--- src/rtl/wb_arbiter.sv ---
// wb_arbiter: write-back arbiter that shares a single register-file write
// port between N execution units (alu, fpu, imm, jump, mov).
//
// A round-robin search picks at most one valid requester per cycle. The
// winner's address, data and stamp are registered and presented on the
// register-file port one cycle later. In that same cycle, the stamp is
// reported so the conveyor can release the slot.
//
// Ports:
//   clk, reset      - clock and synchronous active-high reset
//   stop            - pipeline stop; blocks new grants, freezes the pointer
//   req_valid       - per-unit write request
//   req_addr_flat   - per-unit register address, unit i at [i*AW +: AW]
//   req_data_flat   - per-unit write data,       unit i at [i*DW +: DW]
//   req_stamp_flat  - per-unit conveyor stamp,   unit i at [i*SW +: SW]
//   req_ready       - one-hot combinational grant
//   reg_search_in   - register-file write address
//   reg_in          - register-file write data
//   reg_in_start    - register-file write enable (one pulse per write)
//   done_stamp      - stamp of the instruction being written
//   done_in         - stamp valid, identical to reg_in_start
//   grant_idx       - unit written this cycle, 0 when idle
//   conflict_cnt    - saturating count of cycles with two or more requests
module wb_arbiter #(
   parameter int N  = 5,
   parameter int AW = 5,
   parameter int DW = 32,
   parameter int SW = 3
) (
   input  logic            clk,
   input  logic            reset,
   input  logic            stop,
   input  logic [N-1:0]    req_valid,
   input  logic [N*AW-1:0] req_addr_flat,
   input  logic [N*DW-1:0] req_data_flat,
   input  logic [N*SW-1:0] req_stamp_flat,
   output logic [N-1:0]    req_ready,
   output logic [AW-1:0]   reg_search_in,
   output logic [DW-1:0]   reg_in,
   output logic            reg_in_start,
   output logic [SW-1:0]   done_stamp,
   output logic            done_in,
   output logic [2:0]      grant_idx,
   output logic [15:0]     conflict_cnt
);

   logic [2:0]    ptr_q, ptr_d;
   logic [AW-1:0] addr_q, addr_d;
   logic [DW-1:0] data_q, data_d;
   logic [SW-1:0] stamp_q, stamp_d;
   logic          start_q, start_d;
   logic [2:0]    idx_q, idx_d;
   logic [15:0]   cnt_q, cnt_d;

   logic          grant_hit;
   logic [2:0]    grant_sel;

   // Round-robin search: first look at indices at or above the pointer,
   // then wrap around to the low indices if nothing was found there.
   always_comb begin
      grant_hit = 1'b0;
      grant_sel = '0;
      if (!reset && !stop) begin
         for (int i = 0; i < N; i++) begin
            if (!grant_hit && req_valid[i] && (i >= int'(ptr_q))) begin
               grant_hit = 1'b1;
               grant_sel = 3'(i);
            end
         end
         for (int i = 0; i < N; i++) begin
            if (!grant_hit && req_valid[i]) begin
               grant_hit = 1'b1;
               grant_sel = 3'(i);
            end
         end
      end
   end

   always_comb begin
      for (int i = 0; i < N; i++) begin
         req_ready[i] = grant_hit && (grant_sel == 3'(i));
      end
   end

   // Capture the winner for the output stage. The pointer moves past the
   // winner only on a transfer, so stop or an idle cycle leaves it in place.
   // Address, data and stamp keep their last values when nothing is written.
   always_comb begin
      ptr_d   = ptr_q;
      addr_d  = addr_q;
      data_d  = data_q;
      stamp_d = stamp_q;
      start_d = 1'b0;
      idx_d   = '0;
      if (grant_hit) begin
         start_d = 1'b1;
         idx_d   = grant_sel;
         ptr_d   = (grant_sel == 3'(N - 1)) ? 3'd0 : grant_sel + 3'd1;
         for (int i = 0; i < N; i++) begin
            if (grant_sel == 3'(i)) begin
               addr_d  = req_addr_flat[i*AW +: AW];
               data_d  = req_data_flat[i*DW +: DW];
               stamp_d = req_stamp_flat[i*SW +: SW];
            end
         end
      end
   end

   // Contention counter, independent of stop, saturating at all-ones.
   always_comb begin
      cnt_d = cnt_q;
      if (($countones(req_valid) >= 2) && (cnt_q != 16'hFFFF)) begin
         cnt_d = cnt_q + 16'd1;
      end
   end

   always_ff @(posedge clk) begin
      if (reset) begin
         ptr_q   <= '0;
         addr_q  <= '0;
         data_q  <= '0;
         stamp_q <= '0;
         start_q <= 1'b0;
         idx_q   <= '0;
         cnt_q   <= '0;
      end else begin
         ptr_q   <= ptr_d;
         addr_q  <= addr_d;
         data_q  <= data_d;
         stamp_q <= stamp_d;
         start_q <= start_d;
         idx_q   <= idx_d;
         cnt_q   <= cnt_d;
      end
   end

   assign reg_search_in = addr_q;
   assign reg_in        = data_q;
   assign reg_in_start  = start_q;
   assign done_stamp    = stamp_q;
   assign done_in       = start_q;
   assign grant_idx     = idx_q;
   assign conflict_cnt  = cnt_q;

endmodule

--- config.mk ---
export PLATFORM = asap7
export DESIGN_NAME = wb_arbiter
export DESIGN_NICKNAME = d
export VERILOG_FILES = /design/src/rtl/wb_arbiter.sv
export SDC_FILE = /design/constraint.sdc
export NUM_CORES = 1
export LEC_CHECK = 0
export BUFFER_PORTS_ARGS = -buffer_cell BUFx4_ASAP7_75t_R
export CORE_UTILIZATION = 45
export CORNER = TC
export DETAILED_ROUTE_END_ITERATION = 6
export GPL_ROUTABILITY_DRIVEN = 0
export PLACE_DENSITY_LB_ADDON = 0.3
export SYNTH_ARGS = -nofsm -noshare
export SYNTH_HDL_FRONTEND = slang
export SYNTH_SLANG_ARGS = --single-unit
--- constraint.sdc ---
# times in ps, capacitances in fF
create_clock -name clk -period 990 [get_ports clk]
set_clock_uncertainty 20 [all_clocks]
set_input_delay 99 -clock clk [delete_from_list [all_inputs] [get_ports clk]]
set_output_delay 99 -clock clk [all_outputs]
set_load 1 [all_outputs]
--- asap7_excerpts/config.mk ---
# From asap7/config.mk (excerpt)
# A value set with ?= is a default, which the design's own settings replace.
export DONT_USE_CELLS          = *x1p*_ASAP7* *xp*_ASAP7*
export DONT_USE_CELLS          += SDF* ICG*
export PLACE_DENSITY ?= 0.60
export MIN_ROUTING_LAYER       ?= M2
export MIN_CLK_ROUTING_LAYER   ?= M4
export MAX_ROUTING_LAYER       ?= M7
--- asap7_excerpts/tech.lef ---
# From asap7/lef/asap7_tech_1x_201209.lef (excerpt)
LAYER M1
  TYPE ROUTING ;
  DIRECTION VERTICAL ;
  PITCH 0.036 ;
  WIDTH 0.018 ;
END M1
LAYER M2
  TYPE ROUTING ;
  DIRECTION HORIZONTAL ;
  WIDTH 0.018 ;
  PITCH 0.045 0.036 ;
END M2
LAYER M3
  TYPE ROUTING ;
  DIRECTION VERTICAL ;
  PITCH 0.036 ;
  WIDTH 0.018 ;
END M3
LAYER M4
  TYPE ROUTING ;
  DIRECTION HORIZONTAL ;
  PITCH 0.048 ;
  WIDTH 0.024 ;
END M4
LAYER M5
  TYPE ROUTING ;
  DIRECTION VERTICAL ;
  PITCH 0.048 ;
  WIDTH 0.024 ;
END M5
LAYER M6
  TYPE ROUTING ;
  DIRECTION HORIZONTAL ;
  PITCH 0.064 ;
  WIDTH 0.032 ;
END M6
LAYER M7
  TYPE ROUTING ;
  DIRECTION VERTICAL ;
  PITCH 0.064 ;
  WIDTH 0.032 ;
  TYPE ROUTING ;
  DIRECTION VERTICAL ;
END M7
# From asap7/lef/asap7sc7p5t_28_R_1x_220121a.lef (excerpt)
SITE asap7sc7p5t
  CLASS CORE ;
  SIZE 0.054 BY 0.270 ;
END asap7sc7p5t
--- asap7_excerpts/setRC.tcl ---
# From asap7/setRC.tcl (excerpt)
# kohm/um and fF/um, for estimates until the routed wires are extracted.
set_layer_rc -layer M2 -resistance 4.62311E-02 -capacitance 1.84542E-01
set_layer_rc -layer M3 -resistance 3.63251E-02 -capacitance 1.53955E-01
set_layer_rc -layer M4 -resistance 2.03083E-02 -capacitance 1.89434E-01
set_layer_rc -layer M5 -resistance 1.93005E-02 -capacitance 1.71593E-01
set_layer_rc -layer M6 -resistance 1.18619E-02 -capacitance 1.76146E-01
set_layer_rc -layer M7 -resistance 1.25311E-02 -capacitance 1.47030E-01
set_wire_rc -signal -resistance 3.23151E-02 -capacitance 1.73323E-01
set_wire_rc -clock -resistance 5.13971E-02 -capacitance 1.44549E-01
--- asap7_excerpts/cells.lib ---
/* An excerpt, not the whole library; the values are those that the flow read. Cells: for some kinds
   of gate, the type with the most instances after synthesis (run 1). It also covers part of the
   worst setup path after layout (run 1). Delay tables are given for some arcs of that path, cut to
   the rows and columns near its slews and loads. Of an arc's conditions, only those that set its
   delay on the path are kept. Units and nominal conditions, the same in each file, are given once.
   Everything else is left out. */
/* asap7/lib/NLDM/asap7sc7p5t_AO_RVT_TT_nldm_211120.lib.gz */
library (asap7sc7p5t_AO_RVT_TT_nldm_211120) {
  delay_model : table_lookup;
  capacitive_load_unit (1,ff);
  leakage_power_unit : "1pW";
  time_unit : "1ps";
  voltage_unit : "1V";
  nom_temperature : 25;
  nom_voltage : 0.7;
  operating_conditions (PVT_0P7V_25C) {
    process : 1;
    temperature : 25;
    voltage : 0.7;
  }
  lu_table_template (delay_template_7x7_x1) {
    variable_1 : input_net_transition;
    variable_2 : total_output_net_capacitance;
  }
  cell (AO21x1_ASAP7_75t_R) {
    area : 0.08748;
    pin (Y) {
      direction : output;
      function : "(A1 * A2) + (B)";
      timing () {
        related_pin : "B";
        timing_sense : positive_unate;
        timing_type : combinational;
        when : "(!A1 * A2)";
        cell_fall (delay_template_7x7_x1) {
          index_1 ("10, 20, 40, 80");
          index_2 ("2.88, 5.76, 11.52");
          values ( \
            "30.3734, 40.0511, 58.8442", \
            "32.9208, 42.6057, 61.4042", \
            "37.433, 47.1668, 65.987", \
            "43.9538, 53.8348, 72.8262" \
          );
        }
      }
    }
    pin (A1) {
      direction : input;
      capacitance : 0.556025;
    }
    pin (A2) {
      direction : input;
      capacitance : 0.57002;
    }
    pin (B) {
      direction : input;
      capacitance : 0.570737;
    }
  }
}
/* asap7/lib/NLDM/asap7sc7p5t_INVBUF_RVT_TT_nldm_220122.lib.gz */
library (asap7sc7p5t_INVBUF_RVT_TT_nldm_211120) {
  lu_table_template (delay_template_7x7_x1) {
    variable_1 : input_net_transition;
    variable_2 : total_output_net_capacitance;
  }
  cell (BUFx4_ASAP7_75t_R) {
    area : 0.10206;
    pin (Y) {
      direction : output;
      function : "A";
      timing () {
        related_pin : "A";
        timing_sense : positive_unate;
        timing_type : combinational;
        cell_rise (delay_template_7x7_x1) {
          index_1 ("10, 20");
          index_2 ("2.88, 5.76, 11.52");
          values ( \
            "25.4088, 29.4016, 35.8348", \
            "28.9771, 32.7854, 39.2986" \
          );
        }
        cell_fall (delay_template_7x7_x1) {
          index_1 ("5, 10");
          index_2 ("2.88, 5.76");
          values ( \
            "26.2343, 29.8807", \
            "27.8941, 31.5193" \
          );
        }
      }
    }
    pin (A) {
      direction : input;
      capacitance : 0.538751;
    }
  }
  cell (INVx1_ASAP7_75t_R) {
    area : 0.04374;
    leakage_power () {
      value : 51.1588;
    }
    pin (Y) {
      direction : output;
      function : "!A";
    }
    pin (A) {
      direction : input;
      capacitance : 0.619928;
    }
  }
}
/* asap7/lib/NLDM/asap7sc7p5t_OA_RVT_TT_nldm_211120.lib.gz */
library (asap7sc7p5t_OA_RVT_TT_nldm_211120) {
  cell (OA21x2_ASAP7_75t_R) {
    area : 0.10206;
    leakage_power () {
      value : 177.822;
    }
    pin (Y) {
      direction : output;
      function : "(A1 * B) + (A2 * B)";
    }
    pin (A1) {
      direction : input;
      capacitance : 0.554684;
    }
    pin (A2) {
      direction : input;
      capacitance : 0.584891;
    }
    pin (B) {
      direction : input;
      capacitance : 0.572654;
    }
  }
}
/* asap7/lib/NLDM/asap7sc7p5t_SEQ_RVT_TT_nldm_220123.lib */
library (asap7sc7p5t_SEQ_RVT_TT_nldm_220123) {
  cell (DFFHQNx1_ASAP7_75t_R) {
    area : 0.2916;
    leakage_power () {
      value : 229.737;
    }
    pin (QN) {
      direction : output;
      function : "IQN";
    }
    pin (CLK) {
      direction : input;
      capacitance : 0.474736;
    }
    pin (D) {
      direction : input;
      capacitance : 0.558822;
    }
    ff (IQN,IQNN) {
      clocked_on : "CLK";
      next_state : "!D";
    }
  }
}
/* asap7/lib/NLDM/asap7sc7p5t_SIMPLE_RVT_TT_nldm_211120.lib.gz */
library (asap7sc7p5t_SIMPLE_RVT_TT_nldm_211120) {
  lu_table_template (delay_template_7x7_x1) {
    variable_1 : input_net_transition;
    variable_2 : total_output_net_capacitance;
  }
  cell (AND2x2_ASAP7_75t_R) {
    area : 0.08748;
    pin (Y) {
      direction : output;
      function : "(A * B)";
      timing () {
        related_pin : "A";
        timing_sense : positive_unate;
        timing_type : combinational;
        cell_rise (delay_template_7x7_x1) {
          index_1 ("160, 320");
          index_2 ("1.44, 2.88");
          values ( \
            "39.8193, 43.8073", \
            "48.5292, 52.9211" \
          );
        }
      }
    }
    pin (A) {
      direction : input;
      capacitance : 0.483326;
    }
    pin (B) {
      direction : input;
      capacitance : 0.526322;
    }
  }
  cell (NAND2x1_ASAP7_75t_R) {
    area : 0.08748;
    pin (Y) {
      direction : output;
      function : "(!A) + (!B)";
      timing () {
        related_pin : "A";
        timing_sense : negative_unate;
        timing_type : combinational;
        cell_rise (delay_template_7x7_x1) {
          index_1 ("10, 20, 40, 80");
          index_2 ("23.04, 46.08");
          values ( \
            "100.62, 191.583", \
            "104.254, 195.214", \
            "111.945, 202.613", \
            "126.7, 217.199" \
          );
        }
      }
    }
    pin (A) {
      direction : input;
      capacitance : 0.990183;
    }
    pin (B) {
      direction : input;
      capacitance : 0.990331;
    }
  }
  cell (OR4x1_ASAP7_75t_R) {
    area : 0.10206;
    pin (Y) {
      direction : output;
      function : "(A) + (B) + (C) + (D)";
      timing () {
        related_pin : "D";
        timing_sense : positive_unate;
        timing_type : combinational;
        cell_fall (delay_template_7x7_x1) {
          index_1 ("5, 10, 20, 40");
          index_2 ("0.72, 1.44, 2.88");
          values ( \
            "36.674, 40.7448, 47.3437", \
            "37.6846, 41.7428, 48.3407", \
            "39.549, 43.6281, 50.2253", \
            "42.9612, 47.0284, 53.5922" \
          );
        }
      }
    }
    pin (A) {
      direction : input;
      capacitance : 0.596175;
    }
    pin (B) {
      direction : input;
      capacitance : 0.551855;
    }
    pin (C) {
      direction : input;
      capacitance : 0.547777;
    }
    pin (D) {
      direction : input;
      capacitance : 0.567232;
    }
  }
}
### Word-level counts from Yosys, hierarchy flattened

Cells that the tools add are included.
Widths: inputs -> output; s select.

* $add $sub $neg: 6
* magnitude comparators: 6
* equal/unequal tests: 5
* mux-type cells: 47
* bitwise logic cells: 1
* reduce and logical (&&, ||, !) cells: 36

Operators by type and width (number)
* $mux 32: 5
* $mux 3: 15
* $mux 5: 5
* $mux 1: 22
* $logic_and 1x1->1: 21
* $add 16x1->16 const B: 1
* $ne 16x16->1 const B: 1
* $logic_not 1->1: 11
* $eq 3x2->1 const B: 2
* $ge 1x3->1 const A: 2
* $ge 2x3->1 const A: 2
* $reduce_bool 5->1: 1
* $add 1x1->2: 2
* $add 3x1->4: 1
* $ge 4x2->1 const B: 1
* $add 2x2->3: 1
* $add 3x1->3 const B: 1
* $eq 3x1->1 const B: 1
* $eq 3x3->1 const B: 1
* $ge 3x3->1 const A: 1
* $logic_not 3->1: 1
* $reduce_and 2->1: 1
* $reduce_or 2->1: 1
* $not 1->1: 1

* register bits: 63
* word-level logic and storage cells: 108

### Logic depth before layout (Yosys ltp)

Gate-level depths: netlist (run 1).

* depth after elaboration: 50
* mapped depth: 10
* mapped depth without buffers: 8

### Worst setup path before layout (run 1)

Ideal clock, no wire load.

* kind: input to output
* from: input reset
* to: output req_ready[4]
* arrival time: 295.2 ps
* slack: 575.8 ps
* stages: 8
* path buffers: 4
* cell sequence: BUFx3 > OR2x2 > AO211x2 > AO21x1 > BUFx2 > BUFx2 > INVx1 > BUFx2

* longest elaborated chain between the ends: 5

Ends and longest elaborated chain
* start: declaration: RTL line 31 `input logic reset,`
* $logic_not 1->1: RTL line 63 `if (!reset && !stop) begin`
* $logic_and 1x1->1: RTL line 63
* $mux 3: RTL line 63
* net grant_sel[2]: RTL line 56 `logic [2:0] grant_sel;`
* $eq 3x3->1: RTL line 81 `req_ready[i] = grant_hit && (grant_sel == 3'(i));`
* $logic_and 1x1->1: RTL line 81
* end: declaration: RTL line 37 `output logic [N-1:0] req_ready,`

The timed path passes the listed nets, and every way through them passes these cells.

### Worst setup path after layout (run 1)

* from: input req_valid[1]
* to: output req_ready[1]

* longest elaborated chain between the ends: 41

Ends and longest elaborated chain
* start: declaration: RTL line 33 `input logic [N-1:0] req_valid,`
* $logic_and 1x1->1 (2 in series): RTL line 65 `if (!grant_hit && req_valid[i] && (i >= int'(ptr_q))) begin`
* $mux 1: RTL line 65
* $mux 1: RTL line 63
* $logic_not 1->1: RTL line 65
* $logic_and 1x1->1 (2 in series): RTL line 65
* $mux 1: RTL line 65
* $mux 1: RTL line 63
* $logic_not 1->1: RTL line 65
* [23 not listed]
* $mux 1: RTL line 71 `if (!grant_hit && req_valid[i]) begin`
* $mux 1: RTL line 63
* $logic_not 1->1: RTL line 71
* $logic_and 1x1->1: RTL line 71
* $mux 3: RTL line 71
* $mux 3: RTL line 63
* $eq 3x1->1: RTL line 81
* $logic_and 1x1->1 (*): RTL line 81

Every way passes the cells marked *; elsewhere a longest branch is shown, timed or not. The select of a mux whose other input is x is not followed.

### Use of the excerpt's cells after synthesis (run 1)

Cells by type
* INVx1: number 79, total area 3.455 um2
* DFFHQNx1: number 63, total area 18.371 um2
* OA21x2: number 44, total area 4.491 um2
* AO21x1: number 12, total area 1.050 um2
* OR4x1: number 11, total area 1.123 um2
* NAND2x1: number 9, total area 0.787 um2
* AND2x2: number 7, total area 0.612 um2
* types not in the excerpt (28): number 321, total area 35.852 um2
* total: number 546, total area 65.741 um2

### Cell delays on the worst setup path of the routed design (run 1)

With extracted wires. A load is pins plus wire; the timer also models wire resistance, so a delay can differ from the table's value at that load.

* kind: input to output
* arrival at the input port: 99.0 ps

Arc by arc
* BUFx4: pins A->Y, transitions fall->fall, input wire delay 0.1 ps, input slew 0.2 ps, output load 3.85 fF, cell delay 25.7 ps, output arrival 124.8 ps
* OR2x2: pins A->Y, transitions fall->fall, input wire delay 0.4 ps, input slew 15.0 ps, output load 1.32 fF, cell delay 25.7 ps, output arrival 150.9 ps
* OR4x1: pins D->Y, transitions fall->fall, input wire delay 0.1 ps, input slew 10.7 ps, output load 2.13 fF, cell delay 44.8 ps, output arrival 195.8 ps
* AO21x1: pins B->Y, transitions fall->fall, input wire delay 0.3 ps, input slew 25.1 ps, output load 4.60 fF, cell delay 39.6 ps, output arrival 235.7 ps
* NAND2x1: pins A->Y, transitions fall->rise, input wire delay 0.4 ps, input slew 37.1 ps, output load 24.46 fF, cell delay 106.6 ps, output arrival 342.8 ps
* AND2x2: pins A->Y, transitions rise->rise, input wire delay 14.3 ps, input slew 244.7 ps, output load 1.27 fF, cell delay 43.9 ps, output arrival 401.0 ps
* BUFx4: pins A->Y, transitions rise->rise, input wire delay 0.1 ps, input slew 17.4 ps, output load 1.18 fF, cell delay 25.7 ps, output arrival 426.8 ps

* arrival time: 426.9 ps
* required time: 871.0 ps
* slack: 444.1 ps

==> impl_metrics.json, run 1 <==
{
  "status": "complete, no violations",
  "reg2reg_to": "reg_in[12]",
  "cts.repair.resized": 0,
  "tightest_slew_ps": 259,
  "drive_gt1_share_pct": 51.3,
  "final_cell_mix": "282 x BUFx4, 78 x INVx1, 63 x DFFHQNx1",
  "pre_cts_ws_ps": 449,
  "cts_tree": "done",
  "p_leak_nw": 94.6,
  "layout_commonest_cell": "BUFx4",
  "fin_setup_tns_ps": 0,
  "max_slew_margin_pct": 18.9,
  "cp.required_ps": 871,
  "vdd_drop_max_uv": 662,
  "clk_pin_slew_ps": 21,
  "syn_area_um2": 65.7,
  "critPathCaptureType": "primary output",
  "grt_use_total_pct": 13.0,
  "synth-seq-area-share_pct": 27.9,
  "routed_via_density": 7.79,
  "die_area_um2": 198,
  "die_x_um": 14.1,
  "syn_avg_cell_area_um2": 0.120,
  "path_class": "input port to primary output",
  "io_buffers": 273,
  "grt_pass1_wl_um": 3250,
  "ys_seq_elements": 63,
  "hold_viol": 0,
  "hpwlAfterDp_um": 1610,
  "fin_util_pct": 65.5,
  "powerDensity_nw_per_um2": 2280,
  "fin_nets": 992,
  "yosys_warnings": 1,
  "syn_nets": 755,
  "numClockSinks": 63,
  "ant_nets": 0,
  "min_period_ps": 546,
  "critPathLaunchType": "input port",
  "cp_max_fo": 40,
  "num_rows": 44,
  "worstSkewPairLatency_ps": 63,
  "drtPass1Iterations": 4,
  "io_pins": 274,
  "start_util_pct": 46.0,
  "htreeDepth": 3,
  "rsz0062_at_grt": "false",
  "regToRegStartpoint": "ptr_q[1]",
  "design_area_um2": 93.6,
  "num_antenna_cells": 0,
  "hold_class": "input port to flip-flop",
  "n_fill_cell": 760,
  "drc_errors": 0,
  "max_cap_viol_count": 0,
  "cts_made_buffers": 9,
  "fin_crit_sh_pct": 55.1,
  "cts_root_buffer": "BUFx4",
  "cp-endpoint": "req_ready[1]",
  "drt_iter0_drc": 339,
  "cts_setup_buffers": 0,
  "totalWireLength_um": 2150,
  "fmax_mhz": 1830,
  "area.growth.synth_to_final_pct": 42.4,
  "num_vias": 6807,
  "grt.overflow.total": 0,
  "r2r_cells": 7,
  "slew_violations": 0,
  "core_um2": 143,
  "worst_slack_ps": 444,
  "wl_per_cell_um": 2.45,
  "ff2ff_setup_slack_ps": 583,
  "setup.worst_path.start": "req_valid[1]",
  "placed_cell_area_um2": 92.1,
  "synthCells": 546,
  "setup_viol": 0,
  "cts_hold_buffers": 0,
  "die_h_um": 14.1,
  "critical_path_arrival_ps": 427,
  "grt_max_degree": 81,
  "synthDistinctLibCells": 35,
  "clockBufferDepth": 2,
  "grt_pass1_vias": 6542
}
-- per-stage QoR --
stage,total power (W),hold WS [ps],std cells
3_5_place_dp,0.000163,44.3,860
2_1_floorplan,0.000133,40.1,546
4_1_cts,0.000214,39.4,874
3_3_place_gp,0.000162,43.8,860
6_report,0.000214,41.8,874
5_1_grt,0.000220,38.1,874
-- flip-flops by register name, summed over array words and instances (netlist names) --
signal / count
reg_in: 32
done_in: 1
ptr_q: 3
grant_idx: 3
done_stamp: 3
reg_search_in: 5
conflict_cnt: 16
-- synth_stat cells --
cell type / number / area share [%]
AND2x2: 7 / 0.93
AND3x1: 16 / 2.1
AND3x4: 1 / 0.31
AND4x1: 2 / 0.31
AO211x2: 1 / 0.35
AO21x1: 12 / 1.6
AO21x2: 2 / 0.31
AO221x1: 42 / 9.3
AO22x1: 2 / 0.40
AO31x2: 1 / 0.35
AO32x1: 39 / 6.9
AOI211x1: 3 / 0.80
AOI21x1: 3 / 0.53
AOI221x1: 3 / 0.93
AOI22x1: 2 / 0.44
BUFx12f: 2 / 0.80
BUFx2: 43 / 4.8
BUFx3: 3 / 0.40
BUFx6f: 4 / 0.89
DFFHQNx1: 63 / 28
FAx1: 1 / 0.31
INVx1: 79 / 5.3
INVx4: 1 / 0.13
MAJx2: 1 / 0.20
NAND2x1: 9 / 1.2
NOR2x1: 9 / 1.2
NOR3x1: 1 / 0.24
OA211x2: 40 / 7.1
OA21x2: 44 / 6.8
OAI21x1: 43 / 7.6
OR2x2: 9 / 1.2
OR3x1: 43 / 5.7
OR4x1: 11 / 1.7
OR5x1: 2 / 0.35
XNOR2x2: 2 / 0.49
-- critical path, stage by stage --
cell,delay (ps)
BUFx4,26
OR2x2,26
OR4x1,45
AO21x1,40
NAND2x1,107
AND2x2,44
BUFx4,26
-- layout make-up --
type	count	area (um^2)	area share (%)
Inverter	80	3.56	3.80
Timing Repair Buffer	278	28.3	30.2
Tap cell	88	2.57	2.74
Clock buffer	14	1.50	1.60
Sequential cell	63	18.4	19.6
Multi-Input combinational cell	351	39.3	42.0
-- report_power, final --
part	internal (W)	total (W)	switching, W
Combinational	0.0000444	0.0000757	0.0000312
Sequential	0.0000811	0.0000850	0.00000382
Clock	0.0000262	0.0000533	0.0000271
Total	0.000152	0.000214	0.0000621
-- per-layer routing --
metal,vias to the layer above,global-route usage [%],wire length (um)
M1,2527,-,-
M2,3433,25.8,679
M3,666,24.4,948
M4,181,7.00,333
M5,0,6.78,183
M6,0,0,0
M7,-,0,0
-- logic make-up after synthesis --
logic type | Yosys count | share of synthesized area (%)
and+or+nand+nor | 110 | 15.3
xor gates and xnor gates | 2 | 0.488
AOI/OAI and AO/OA | 237 | 43.5
buffers and inverters | 132 | 12.2
DFF | 63 | 27.9
adders and majority gates | 2 | 0.510
-- how the worst min path moves through the flow --
stage / start / end / slack (ps) / depth (start not counted)
after global routing: reset / conflict_cnt[5] / 38 / 2
after floorplan: conflict_cnt[14] / conflict_cnt[14] / 40 / 1
after detailed placement: conflict_cnt[14] / conflict_cnt[14] / 44 / 1
after CTS: reset / conflict_cnt[5] / 39 / 2
after global placement: conflict_cnt[14] / conflict_cnt[14] / 44 / 1
final: reset / conflict_cnt[5] / 42 / 2
(Power assumes the default switching activity.)
==> run 2: changes to the inputs <==
--- a/config.mk
+++ b/config.mk
@@ -6,7 +6,7 @@
 export NUM_CORES = 1
 export LEC_CHECK = 0
 export BUFFER_PORTS_ARGS = -buffer_cell BUFx4_ASAP7_75t_R
-export CORE_UTILIZATION = 45
+export CORE_UTILIZATION = 43
 export CORNER = TC
 export DETAILED_ROUTE_END_ITERATION = 6
 export GPL_ROUTABILITY_DRIVEN = 0
==> constraint.sdc (replaced) <==
# times in ps, capacitances in fF
create_clock -name clk -period 480 [get_ports clk]
set_clock_uncertainty 20 [all_clocks]
set_input_delay 48 -clock clk [delete_from_list [all_inputs] [get_ports clk]]
set_output_delay 48 -clock clk [all_outputs]
set_load 1 [all_outputs]
==> run 2 against run 1 <==
Via count up 0.29%. Critical path depth shrank 1. Wire length increased by 1.4%. Utilization is 1.8 points lower. Worst hold slack worse by 36 ps. Combinational power up 110%. Critical endpoint is now req_ready[2]. Die area increased by 4.0%. Register-to-register slack got worse by 500 ps. Non-clock buffer count grew 8.
==> impl_metrics.json, run 2 (synthesized netlist as in run 1, its figures left out) <==
{
  "design_area_um2": 95.2,
  "num_rows": 45,
  "drtPass1Iterations": 4,
  "fin_setup_tns_ps": 0,
  "hpwlAfterDp_um": 1670,
  "path_class": "flip-flop to primary output",
  "core_um2": 150,
  "clockBufferDepth": 2,
  "worstSkewPairLatency_ps": 65,
  "slowest_stage": "DFFHQNx1",
  "cp.depth": 6,
  "grt_max_degree": 47,
  "grt.overflow.total": 0,
  "critPathLaunchType": "flip-flop",
  "fin_cells": 886,
  "grt_pass1_vias": 6567,
  "ant_nets": 0,
  "whs_path_depth": 3,
  "area.growth.synth_to_final_pct": 44.8,
  "cts_made_buffers": 9,
  "cp_common_cell": "AO21x2",
  "numClockSinks": 63,
  "largest_reg_flops": 32,
  "totalWireLength_um": 2180,
  "min_period_ps": 447,
  "drt_iter0_drc": 255,
  "fin_crit_sh_pct": 93.1,
  "cts.repair.resized": 0,
  "clk_pin_slew_ps": 25,
  "hold_class": "input port to flip-flop",
  "setup_viol": 0,
  "critical_path_arrival_ps": 379,
  "total_power_w": 0.000465,
  "grtUsagem2_pct": 26.7,
  "cp.required_ps": 412,
  "cts_tree": "done",
  "dp_cells": 867,
  "powerDensity_nw_per_um2": 4890,
  "placed_cell_area_um2": 92.8,
  "wl_per_cell_um": 2.46,
  "die_h_um": 14.4,
  "crit_chain": "AO21x2 -> AO221x1 -> AO21x2 -> INVx4 -> AND3x4 -> BUFx4",
  "max_slew_margin_pct": 49.6,
  "io_pins": 274,
  "critPathCaptureType": "primary output",
  "rsz0062_at_grt": "false",
  "layout_commonest_cell": "BUFx4",
  "p_leak_nw": 96.7,
  "fin_nets": 1000,
  "cts_root_buffer": "BUFx4",
  "r2r_cells": 8,
  "vdd_drop_max_uv": 1820,
  "path_delay_family": "compound AO/OA/AOI/OAI gates",
  "drc_errors": 0,
  "slowest_delay_ps": 77,
  "use_m4_pct": 7.23,
  "busiest_layer": "M2",
  "io_buffers": 273,
  "status": "complete, no violations",
  "die_x_um": 14.4,
  "tightest_slew_ps": 161,
  "n_fill_cell": 772,
  "cp_max_fo": 39,
  "grt_use_total_pct": 12.6,
  "num_antenna_cells": 0,
  "num_vias": 6827,
  "start_util_pct": 43.9,
  "drive_gt1_share_pct": 51.9,
  "cp_num_buf_inv": 2,
  "grt_pass1_wl_um": 3330,
  "max_cap_viol_count": 0,
  "routed_via_density": 7.71,
  "fmax_mhz": 2240,
  "die_area_um2": 206,
  "final_cell_mix": "282 x BUFx4, 78 x INVx1, 63 x DFFHQNx1",
  "fin_util_pct": 63.6,
  "htreeDepth": 3,
  "grt_util_m3_pct": 22.1,
  "slew_violations": 0,
  "hold_viol": 0
}
[run 2: cell types whose count changed in the layout (fill, tap and decap cells not counted)]
cell | before | now
BUFx4f | 2 | 0
BUFx24 | 0 | 1
INVx5 | 0 | 4
INVx2 | 1 | 0
BUFx10 | 1 | 0
INVx3 | 0 | 2
BUFx3 | 5 | 7
BUFx6f | 0 | 3
CKINVDCx5p33 | 0 | 1
BUFx2 | 2 | 3
[run 2: final timing paths]
path,startpoint,to,slack (ps)
setup / recovery,ptr_q[0],req_ready[2],33
hold / removal,req_addr_flat[23],reg_search_in[3],6
setup reg to reg,ptr_q[0],reg_in[26],87
hold reg to reg,conflict_cnt[14],conflict_cnt[14],44
[run 2: what timing repair did]
action | in CTS | in global routing
setup buffers | 0 | 0
hold buffers | 2 | 1
hold endpoints to repair | 4 | 1
endpoints found under the setup margin | 0 | 0
[run 2: metal layers]
metal / wire [um] / part of all wire, %
M7: 0 / 0
M6: 0 / 0
M5: 179 / 8.2
M4: 349 / 16
M3: 919 / 42
M2: 727 / 33
[run 2: through the flow]
| step | setup WS, ps | hold slack, ps |
|---|---|---|
| 2_1_floorplan | 143 | 40.1 |
| 3_3_place_gp | 98.9 | 42.4 |
| 3_5_place_dp | 91.6 | 43.8 |
| 4_1_cts | 39.5 | 0.751 |
| 5_1_grt | 21.3 | 1.73 |
| 6_report | 32.9 | 5.65 |
[run 2: power by group]
| part | internal (W) | switching (W) |
|---|---|---|
| combinational | 0.0000930 | 0.0000659 |
| clock | 0.0000619 | 0.0000697 |
| sequential | 0.000167 | 0.00000785 |
| total | 0.000322 | 0.000143 |
[run 2: final cells by class]
cell class,count,area [um^2],share of cell area [%]
Clock buffer,10,1.36,1.42
Inverter,80,3.57,3.75
Timing Repair Buffer,286,29.1,30.6
Clock inverter,6,0.802,0.842
Multi-Input combinational cell,351,39.3,41.3
Sequential cell,63,18.4,19.3
Tap cell,90,2.62,2.76
[run 2: worst min-delay path, stage by stage]
cell	delay, ps
BUFx4	22
AND3x1	15
AO221x1	20
==> run 3: changes to the inputs <==
--- a/config.mk
+++ b/config.mk
@@ -6,7 +6,7 @@
 export NUM_CORES = 1
 export LEC_CHECK = 0
 export BUFFER_PORTS_ARGS = -buffer_cell BUFx4_ASAP7_75t_R
-export CORE_UTILIZATION = 43
+export CORE_UTILIZATION = 45
 export CORNER = TC
 export DETAILED_ROUTE_END_ITERATION = 6
 export GPL_ROUTABILITY_DRIVEN = 0
==> constraint.sdc (replaced) <==
# times in ps, capacitances in fF
create_clock -name clk -period 470 [get_ports clk]
set_clock_uncertainty 20 [all_clocks]
set_input_delay 47 -clock clk [delete_from_list [all_inputs] [get_ports clk]]
set_output_delay 47 -clock clk [all_outputs]
set_load 1 [all_outputs]
==> run 3 against run 2 <==
Die area down 3.8%. Flip-flop and latch count stayed put. Global-route usage up 0.43 points. Critical path depth unchanged. Register-to-register slack worse by 6 ps. Final cell count decreased by 0.34%. Worst hold slack got worse by 3.1 ps. Wire length fell by 0.74%. Cell area fell by 0.87%. Via count is 0.69% higher. Utilization grew 2.3 points. Critical endpoint is now req_ready[1].
==> impl_metrics.json, run 3 (synthesized netlist as in run 1, its figures left out) <==
{
  "r2r_cells": 6,
  "m3_length_um": 935,
  "critPathLaunchType": "flip-flop",
  "cts.repair.resized": 0,
  "min_period_ps": 435,
  "detailroute.wirelength.m4_um": 335,
  "die_area_um2": 198,
  "cp_max_fo": 20,
  "worst_slack_ps": 35.0,
  "cts_tree": "done",
  "numClockSinks": 63,
  "totalWireLength_um": 2160,
  "powerDensity_nw_per_um2": 4730,
  "fin_util_pct": 66.0,
  "grt_max_degree": 44,
  "htreeDepth": 3,
  "vdd_drop_max_uv": 1290,
  "critPathCaptureType": "primary output",
  "regToRegStartpoint": "ptr_q[1]",
  "p_leak_nw": 95.8,
  "num_rows": 44,
  "wl_m2_um": 700,
  "largest_reg_flops": 32,
  "num_vias": 6874,
  "core_um2": 143,
  "grt.overflow.total": 0,
  "clk_pin_slew_ps": 23,
  "area.growth.synth_to_final_pct": 43.5,
  "rsz0062_at_grt": "false",
  "drt_iter0_drc": 215,
  "pre_cts_ws_ps": 71.7,
  "reg2reg_to": "reg_in[7]",
  "fmax_mhz": 2300,
  "max_cap_viol_count": 0,
  "grt_pass1_vias": 6676,
  "grt_pass1_wl_um": 3260,
  "path_class": "flip-flop to primary output",
  "clockBufferDepth": 2,
  "status": "complete, no violations",
  "fin_crit_sh_pct": 92.6,
  "drc_errors": 0,
  "cts_root_buffer": "BUFx4",
  "max_slew_margin_pct": 46.0,
  "ant_nets": 0,
  "cp-endpoint": "req_ready[1]",
  "layout_commonest_cell": "BUFx4",
  "fin_setup_tns_ps": 0,
  "start_util_pct": 46.0,
  "drive_gt1_share_pct": 51.8,
  "hpwlAfterDp_um": 1640,
  "cp.required_ps": 403,
  "tightest_slew_ps": 173,
  "io_buffers": 273,
  "die_h_um": 14.1,
  "setup_viol": 0,
  "final_cell_mix": "282 x BUFx4, 78 x INVx1, 63 x DFFHQNx1",
  "cts_made_buffers": 9,
  "critical_path_arrival_ps": 368,
  "wl_per_cell_um": 2.45,
  "fin_nets": 1000,
  "num_antenna_cells": 0,
  "io_pins": 274,
  "drtPass1Iterations": 4,
  "routed_via_density": 7.78,
  "hold_class": "input port to flip-flop",
  "n_fill_cell": 757,
  "worstSkewPairLatency_ps": 63,
  "slew_violations": 0,
  "total_power_w": 0.000447,
  "die_x_um": 14.1,
  "setup.worst_path.start": "ptr_q[0]",
  "hold_viol": 0,
  "ff2ff_setup_slack_ps": 81,
  "grt_use_total_pct": 13.0
}
==> run 3: what timing repair did <==
action                                  in CTS  in global routing
hold buffers                                 1                  1
endpoints found under the setup margin       0                  0
setup buffers                                0                  0
endpoints found under the hold margin        3                  1
==> run 3: how the worst min path moves through the flow <==
stage,start,endpoint,slack [ps],cells after the start
3_5_place_dp,conflict_cnt[14],conflict_cnt[14],44,1
3_3_place_gp,conflict_cnt[14],conflict_cnt[14],44,1
4_1_cts,stop,grant_idx[0],1,3
5_1_grt,reset,conflict_cnt[5],1,3
6_report,reset,conflict_cnt[5],3,3
2_1_floorplan,conflict_cnt[14],conflict_cnt[14],40,1
==> run 3: power breakdown <==
part,leakage (nW),switching [W],total (W),internal (W)
logic,80.2,0.0000667,0.000161,0.0000945
registers,14.0,0.00000811,0.000179,0.000171
clock network,1.65,0.0000597,0.000106,0.0000467
total,95.8,0.000134,0.000447,0.000312
==> run 3: worst max-delay path, stage by stage, from the launching register on <==
cell and delay [ps]:
DFFHQNx1 78, AO21x1 39, AOI22x1 22, AOI22x1 36
NAND2x1 57, AND2x2 44, BUFx4 27
==> run 3: final cells by class <==
cell class / count / area (um^2) / share of cell area [%]
multi-input combinational: 351 / 39.3 / 41.7
tap: 88 / 2.57 / 2.72
sequential: 63 / 18.4 / 19.5
clock inverter: 3 / 0.219 / 0.232
clock buffer: 12 / 1.22 / 1.30
timing repair buffer: 286 / 29.1 / 30.8
inverter: 80 / 3.56 / 3.77
==> run 3: routing by layer <==
metal  global-route usage (%)  share of wire, %
M2                       27.0                32
M3                       23.8                43
M6                          0                 0
M4                       6.70                16
M5                       6.78               8.7
M7                          0                 0
==> run 3: through the flow <==
stage	hold WS, ps	area, um^2	std cells
after floorplan	40.1	65.7	546
after global placement	43.6	92.8	866
after detailed placement	44.0	92.8	866
after CTS	1.36	94.3	882
after global routing	1.19	94.4	883
final	2.59	94.4	883
